$ cat config.mk
export PLATFORM = ihp-sg13g2
export DESIGN_NAME = uart_send_flat
export DESIGN_NICKNAME = d
export VERILOG_FILES = /design/src/rtl/uart_send_if.sv /design/src/rtl/uart_send.sv /design/src/flat_wrapper.sv
export SDC_FILE = /design/constraint.sdc
export NUM_CORES = 1
export LEC_CHECK = 0
export BUFFER_PORTS_ARGS = -buffer_cell sg13g2_buf_2
export CELL_PAD_IN_SITES_DETAIL_PLACEMENT = 1
export CELL_PAD_IN_SITES_GLOBAL_PLACEMENT = 1
export CORE_MARGIN = 18
export CORE_UTILIZATION = 39
export CTS_CLUSTER_SIZE = 7
export DETAILED_ROUTE_END_ITERATION = 8
export PLACE_DENSITY = 0.7
export SLEW_MARGIN = 20
export SYNTH_ARGS = -nofsm -noshare
export SYNTH_HDL_FRONTEND = slang
export SYNTH_SLANG_ARGS = --single-unit
$ cat constraint.sdc
create_clock -name sys_clk -period 2.1 [get_ports sys_clk]
set_input_delay 0.21 -clock sys_clk [delete_from_list [all_inputs] [get_ports sys_clk]]
set_output_delay 0.21 -clock sys_clk [all_outputs]
set_load 0.05 [all_outputs]
$ cat src/rtl/uart_send_if.sv
`default_nettype none
// ============================================================================
//  Module   : uart_send_if
//  Purpose  : Write-side handshake between a byte producer and uart_send.
//             The master drives the write strobe and byte. The slave returns
//             uart_ready, which is high while the holding register is empty.
//  Revision : 1.0  initial release
// ============================================================================
interface uart_send_if;
    logic       uart_en;
    logic [7:0] uart_din;
    logic       uart_ready;

    modport master (
        output uart_en,
        output uart_din,
        input  uart_ready
    );

    modport slave (
        input  uart_en,
        input  uart_din,
        output uart_ready
    );
endinterface
`default_nettype wire

$ cat src/rtl/uart_send.sv
`default_nettype none
// ============================================================================
//  Module   : uart_send
//  Purpose  : 8N1 UART transmitter with a one-byte holding register. A byte
//             that is queued during a frame starts on the same edge that ends
//             the current stop bit, so back-to-back frames have no idle gap.
//             Defining UART_TX_PARITY_EN inserts a parity bit after D7. The
//             parity is even when PARITY_ODD=0 and odd when PARITY_ODD=1.
//  Revision : 1.0  initial release
// ============================================================================
module uart_send #(
    parameter int CLK_FREQ   = 50000000,
    parameter int UART_BPS   = 115200,
    parameter int BPS_CNT    = CLK_FREQ / UART_BPS,
    parameter bit PARITY_ODD = 1'b0
) (
    input  logic        sys_clk,
    input  logic        sys_rst_n,
    uart_send_if.slave  bus,
    output logic        uart_tx_busy,
    output logic        uart_tx_done,
    output logic        uart_txd
);

    localparam logic [15:0] c_bps_last   = 16'(BPS_CNT - 1);
    localparam logic [3:0]  c_last_bit   = 4'd7;

    localparam logic [2:0]  c_st_idle    = 3'd0;
    localparam logic [2:0]  c_st_start   = 3'd1;
    localparam logic [2:0]  c_st_data    = 3'd2;
`ifdef UART_TX_PARITY_EN
    localparam logic [2:0]  c_st_parity  = 3'd3;
`endif
    localparam logic [2:0]  c_st_stop    = 3'd4;

    logic [2:0]  state_q,      state_d;
    logic [7:0]  hold_data_q,  hold_data_d;
    logic        hold_valid_q, hold_valid_d;
    logic [7:0]  shift_q,      shift_d;
    logic [15:0] clk_cnt_q,    clk_cnt_d;
    logic [3:0]  bit_cnt_q,    bit_cnt_d;
    logic        txd_q,        txd_d;
    logic        busy_q,       busy_d;
    logic        done_q,       done_d;
`ifdef UART_TX_PARITY_EN
    logic        parity_q,     parity_d;
`else
    // Parity sense has no meaning without the parity bit.
    logic        w_unused_parity_odd;
    assign w_unused_parity_odd = PARITY_ODD;
`endif

    // Last cycle of the current bit period.
    logic w_bit_end;
    // Holding register is moved into the shifter this edge: either from
    // idle, or straight from the end of a stop bit for a gapless next frame.
    logic w_load;

    assign w_bit_end = (clk_cnt_q == c_bps_last);
    assign w_load    = hold_valid_q &&
                       ((state_q == c_st_idle) || ((state_q == c_st_stop) && w_bit_end));

    // State and datapath registers with synchronous active-low reset.
    always_ff @(posedge sys_clk) begin
        if (!sys_rst_n) begin
            state_q      <= c_st_idle;
            hold_data_q  <= 8'd0;
            hold_valid_q <= 1'b0;
            shift_q      <= 8'd0;
            clk_cnt_q    <= 16'd0;
            bit_cnt_q    <= 4'd0;
            txd_q        <= 1'b1;
            busy_q       <= 1'b0;
            done_q       <= 1'b0;
`ifdef UART_TX_PARITY_EN
            parity_q     <= 1'b0;
`endif
        end else begin
            state_q      <= state_d;
            hold_data_q  <= hold_data_d;
            hold_valid_q <= hold_valid_d;
            shift_q      <= shift_d;
            clk_cnt_q    <= clk_cnt_d;
            bit_cnt_q    <= bit_cnt_d;
            txd_q        <= txd_d;
            busy_q       <= busy_d;
            done_q       <= done_d;
`ifdef UART_TX_PARITY_EN
            parity_q     <= parity_d;
`endif
        end
    end

    // Next-state logic: every non-idle state holds for one full bit period.
    always_comb begin
        state_d = state_q;
        case (state_q)
            c_st_idle: begin
                if (hold_valid_q) begin
                    state_d = c_st_start;
                end
            end
            c_st_start: begin
                if (w_bit_end) begin
                    state_d = c_st_data;
                end
            end
            c_st_data: begin
                if (w_bit_end && (bit_cnt_q == c_last_bit)) begin
`ifdef UART_TX_PARITY_EN
                    state_d = c_st_parity;
`else
                    state_d = c_st_stop;
`endif
                end
            end
`ifdef UART_TX_PARITY_EN
            c_st_parity: begin
                if (w_bit_end) begin
                    state_d = c_st_stop;
                end
            end
`endif
            c_st_stop: begin
                if (w_bit_end) begin
                    state_d = hold_valid_q ? c_st_start : c_st_idle;
                end
            end
            default: begin
                state_d = c_st_idle;
            end
        endcase
    end

    // Output and datapath logic: line level, counters, holding register.
    always_comb begin
        hold_data_d  = hold_data_q;
        hold_valid_d = hold_valid_q;
        shift_d      = shift_q;
        bit_cnt_d    = bit_cnt_q;
        txd_d        = txd_q;
        done_d       = 1'b0;
        busy_d       = (state_d != c_st_idle);
`ifdef UART_TX_PARITY_EN
        parity_d     = parity_q;
`endif

        if ((state_q == c_st_idle) || w_bit_end) begin
            clk_cnt_d = 16'd0;
        end else begin
            clk_cnt_d = clk_cnt_q + 16'd1;
        end

        // A write is accepted only into an empty holding register. A write
        // on the same edge as a consume is dropped, because hold_valid_q is
        // still set on that edge.
        if (bus.uart_en && !hold_valid_q) begin
            hold_data_d  = bus.uart_din;
            hold_valid_d = 1'b1;
        end

        if (w_bit_end) begin
            case (state_q)
                c_st_start: begin
                    txd_d     = shift_q[0];
                    bit_cnt_d = 4'd0;
                end
                c_st_data: begin
                    if (bit_cnt_q == c_last_bit) begin
`ifdef UART_TX_PARITY_EN
                        txd_d = parity_q;
`else
                        txd_d = 1'b1;
`endif
                    end else begin
                        txd_d     = shift_q[1];
                        shift_d   = {1'b0, shift_q[7:1]};
                        bit_cnt_d = bit_cnt_q + 4'd1;
                    end
                end
`ifdef UART_TX_PARITY_EN
                c_st_parity: begin
                    txd_d = 1'b1;
                end
`endif
                c_st_stop: begin
                    done_d = 1'b1;
                end
                default: begin
                    txd_d = txd_q;
                end
            endcase
        end

        // Start a frame from the holding register. This overrides the
        // stop-bit level, so the next start bit begins without an idle cycle.
        if (w_load) begin
            hold_valid_d = 1'b0;
            shift_d      = hold_data_q;
            bit_cnt_d    = 4'd0;
            txd_d        = 1'b0;
`ifdef UART_TX_PARITY_EN
            parity_d     = (^hold_data_q) ^ PARITY_ODD;
`endif
        end
    end

    assign bus.uart_ready = ~hold_valid_q;
    assign uart_txd       = txd_q;
    assign uart_tx_busy   = busy_q;
    assign uart_tx_done   = done_q;

endmodule
`default_nettype wire

$ cat src/flat_wrapper.sv
// flat-port wrapper written by rule: the top's interface ports become plain ports
module uart_send_flat 
#(
    parameter int CLK_FREQ   = 50000000,
    parameter int UART_BPS   = 115200,
    parameter int BPS_CNT    = CLK_FREQ / UART_BPS,
    parameter bit PARITY_ODD = 1'b0
)
  (sys_clk, sys_rst_n, uart_tx_busy, uart_tx_done, uart_txd, bus_uart_en, bus_uart_din, bus_uart_ready);
  uart_send_if bus_i ();
  input  logic sys_clk;
  input  logic sys_rst_n;
  output logic uart_tx_busy;
  output logic uart_tx_done;
  output logic uart_txd;
  input wire logic [$bits(bus_i.uart_en)-1:0] bus_uart_en;
  input wire logic [$bits(bus_i.uart_din)-1:0] bus_uart_din;
  output wire logic [$bits(bus_i.uart_ready)-1:0] bus_uart_ready;
  assign bus_i.uart_en = bus_uart_en;
  assign bus_i.uart_din = bus_uart_din;
  assign bus_uart_ready = bus_i.uart_ready;
  uart_send #(.CLK_FREQ(CLK_FREQ), .UART_BPS(UART_BPS), .BPS_CNT(BPS_CNT), .PARITY_ODD(PARITY_ODD)) u_core (.sys_clk(sys_clk), .sys_rst_n(sys_rst_n), .bus(bus_i), .uart_tx_busy(uart_tx_busy), .uart_tx_done(uart_tx_done), .uart_txd(uart_txd));
endmodule
==> reports/metrics.cfg <==
[sta]
slew_viol_final=0
relSlewSlack=0.876
post-route-min-period_ns=1.53
tightest_slew_ns=0.312
post-route-period-util=0.730
skew_ns=0.00813
final-setup-viol-count=0
rsz0062_at_grt=false
drv_fanout=0
max_freq_mhz=653
tns_ns=0
finalHoldViolations=0
worst_hold_slack_ns=0.146

[clocking]
clock_sinks=43
clk_pin_slew_ns=0.05
cts.path.max_buffers=2
cts_setup_buffers=0
cts_resized=0
cts_tree=built
cts_hold_buf=0
ctsRootBufferMaster=buf_4
numCtsBuffers=9
clk_latency_ns=0.24
cts-htree-levels=3

[critical_path]
r2r-start=u_core.clk_cnt_q[9]
start_kind=flip-flop
critPathRequiredTime_ns=2.19
crit_fanout=8
critPathKind=reg2reg
cp-startpoint=u_core.clk_cnt_q[9]
critPathCaptureType=flip-flop
arrival_ns=1.62

[global_route]
grt_pass1_vias=2028
use_metal2=0.136
grt.overflow.total=0
track_usage=0.0543
grt_start_max_net_pins=9
antenna_found_initial=0
top_usage_layer=Metal2
grt_pass1_wl_um=11800
gr-usage-metal3=0.0876
grt_use_metal4=0

[job]
cap_viol_max_count=0

[final_layout]
design_area_sq_um=4750
num_antenna_cells=0
layout_common_cells=dfrbpq_1, tiehi, nor2_1, nand2_1, o21ai_1
drive_gt1_frac=0.0915
areaGrowthSynthToFinish_pct=14.2
fill_cells=764
finalNetCount=336
final_util=0.453

[floorplan]
rows=27
tap_cells=0
initial_core_util=0.397
die_area_sq_um=19400
core_area_sq_um=10500
io-pin-count=15
die_w_um=139
die_y_um=139

[placed_design]
place.gp.congestion=0.472
hpwl_um=5360
place_area_sq_um=4590
portBuffers=14

[routing]
avgRoutedWirePerCell_um=21.4
via_per_inst=5.66
first_iter_violations=74
drc=0
vias=1858
ant_nets=0
first_pass_iters=4
wl_um=7030

[worst_hold_path]
hold_path_class=in2reg
hp-start=bus_uart_din[1]

[synth]
synthMuxAreaShare=0.0131
yosysSeqAreaShare=0.507
synth-simple-area-share=0.274
synth_comb_area_leader=simple AND/OR/NAND/NOR gates
synthCells=253
synth_compound_area_frac=0.116
synth_xor_area_frac=0.0524
synth-warning-count=1
ys_ff_latch=43
yosys.cell_types.count=31
synth_area_sq_um=4160
postSynthAreaPerCell_sq_um=16.4

[pwr]
p_int_uw=1340
ir_drop_uv=3110
power_density_nw_per_um2=341
switching_share=0.171
leakage_uw=0.340
power.total_uw=1620
power.switching_uw=276
combPwrFrac=0.069
clockPowerShare=0.221
p_seq_frac=0.710

[status]
status=complete, no violations

routing by layer:
layer | up-vias | routed length (um)
Metal5 | - | 19
Metal3 | 12 | 3190
Metal4 | 2 | 74
Metal2 | 823 | 3760
Metal1 | 1021 | -
cells in the mapped netlist:
master    instances  area, sq um
nor4_1            1         10.9
xnor2_1           3         43.5
nor2_2            1         10.9
and3_1            4         50.8
or2_2             1         10.9
buf_1             7         50.8
and4_1            3         43.5
nand2_1          25          181
nor2b_1           8         72.6
and4_2            1         16.3
dfrbpq_1         43         2110
or4_1             1         14.5
and2_1            7         63.5
nor4_2            3         65.3
a22oi_1           2         21.7
xor2_1           12          174
tiehi             1         7.26
inv_1             8         43.5
nor3_1            4         36.3
buf_8             2         47.2
a221oi_1          8          116
or2_1             3         27.2
nand4_1           5         54.4
nor2_1           29          210
a21oi_1          16          145
o21ai_1          22          200
mux2_1            3         54.4
nor3_2            1         16.3
nand3_1          18          163
nand2b_1         10         90.7
buf_2             1         9.07
flip-flops by register name (all words and copies together), names as in the netlist:
register             cells
u_core.bit_cnt_q         4
u_core.clk_cnt_q        16
u_core.hold_data_q       8
u_core.hold_valid_q      1
u_core.shift_q           8
u_core.state_q           3
u_core.uart_tx_busy      1
u_core.uart_tx_done      1
u_core.uart_txd          1
power groups by stage:
stage	clock network [uW]	logic, uW	registers, uW
finish	358	113	1150
global route	409	128	1150
CTS	375	113	1150
detailed placement	0	111	1170
global placement	0	111	1170
floorplan	0	79.1	1170
metrics by stage:
| stage | worst slack [ns] | instances |
|---|---|---|
| floorplan | 0.906 | 295 |
| global placement | 0.669 | 314 |
| detailed placement | 0.605 | 314 |
| CTS | 0.574 | 328 |
| global route | 0.386 | 328 |
| finish | 0.567 | 328 |
final timing paths:
| check | endpoint | slack [ns] | cells after the start |
|---|---|---|---|
| max reg2reg | u_core.shift_q[4] | 0.57 | 7 |
| min reg2reg | u_core.bit_cnt_q[2] | 0.31 | 2 |
| max | u_core.shift_q[4] | 0.57 | 7 |
| min | u_core.hold_data_q[1] | 0.15 | 3 |
logic make-up after synthesis:
group	count (synthesis)
AND/OR/NAND/NOR	125
buffers and inverters	18
other	1
multiplexers	3
XOR/XNOR	15
AO/OA/AOI/OAI	48
flip-flops	43
critical path: stages (launching register included):
cell	delay [ns]
dfrbpq_1	0.23
nor4_2	0.20
nand3_1	0.18
nor4_2	0.26
buf_1	0.17
buf_1	0.18
nor2b_1	0.06
a221oi_1	0.09
area by class of cell:
type / count / area [sq um] / share of cell area
Sequential cell: 43 / 2110 / 0.443
Timing Repair Buffer: 29 / 236 / 0.0497
Clock buffer: 9 / 131 / 0.0275
Tie cell: 43 / 312 / 0.0657
Inverter: 8 / 43.5 / 0.00917
Clock inverter: 5 / 27.2 / 0.00573
Multi-Input combinational cell: 191 / 1890 / 0.399
(Power assumes the default switching activity.)
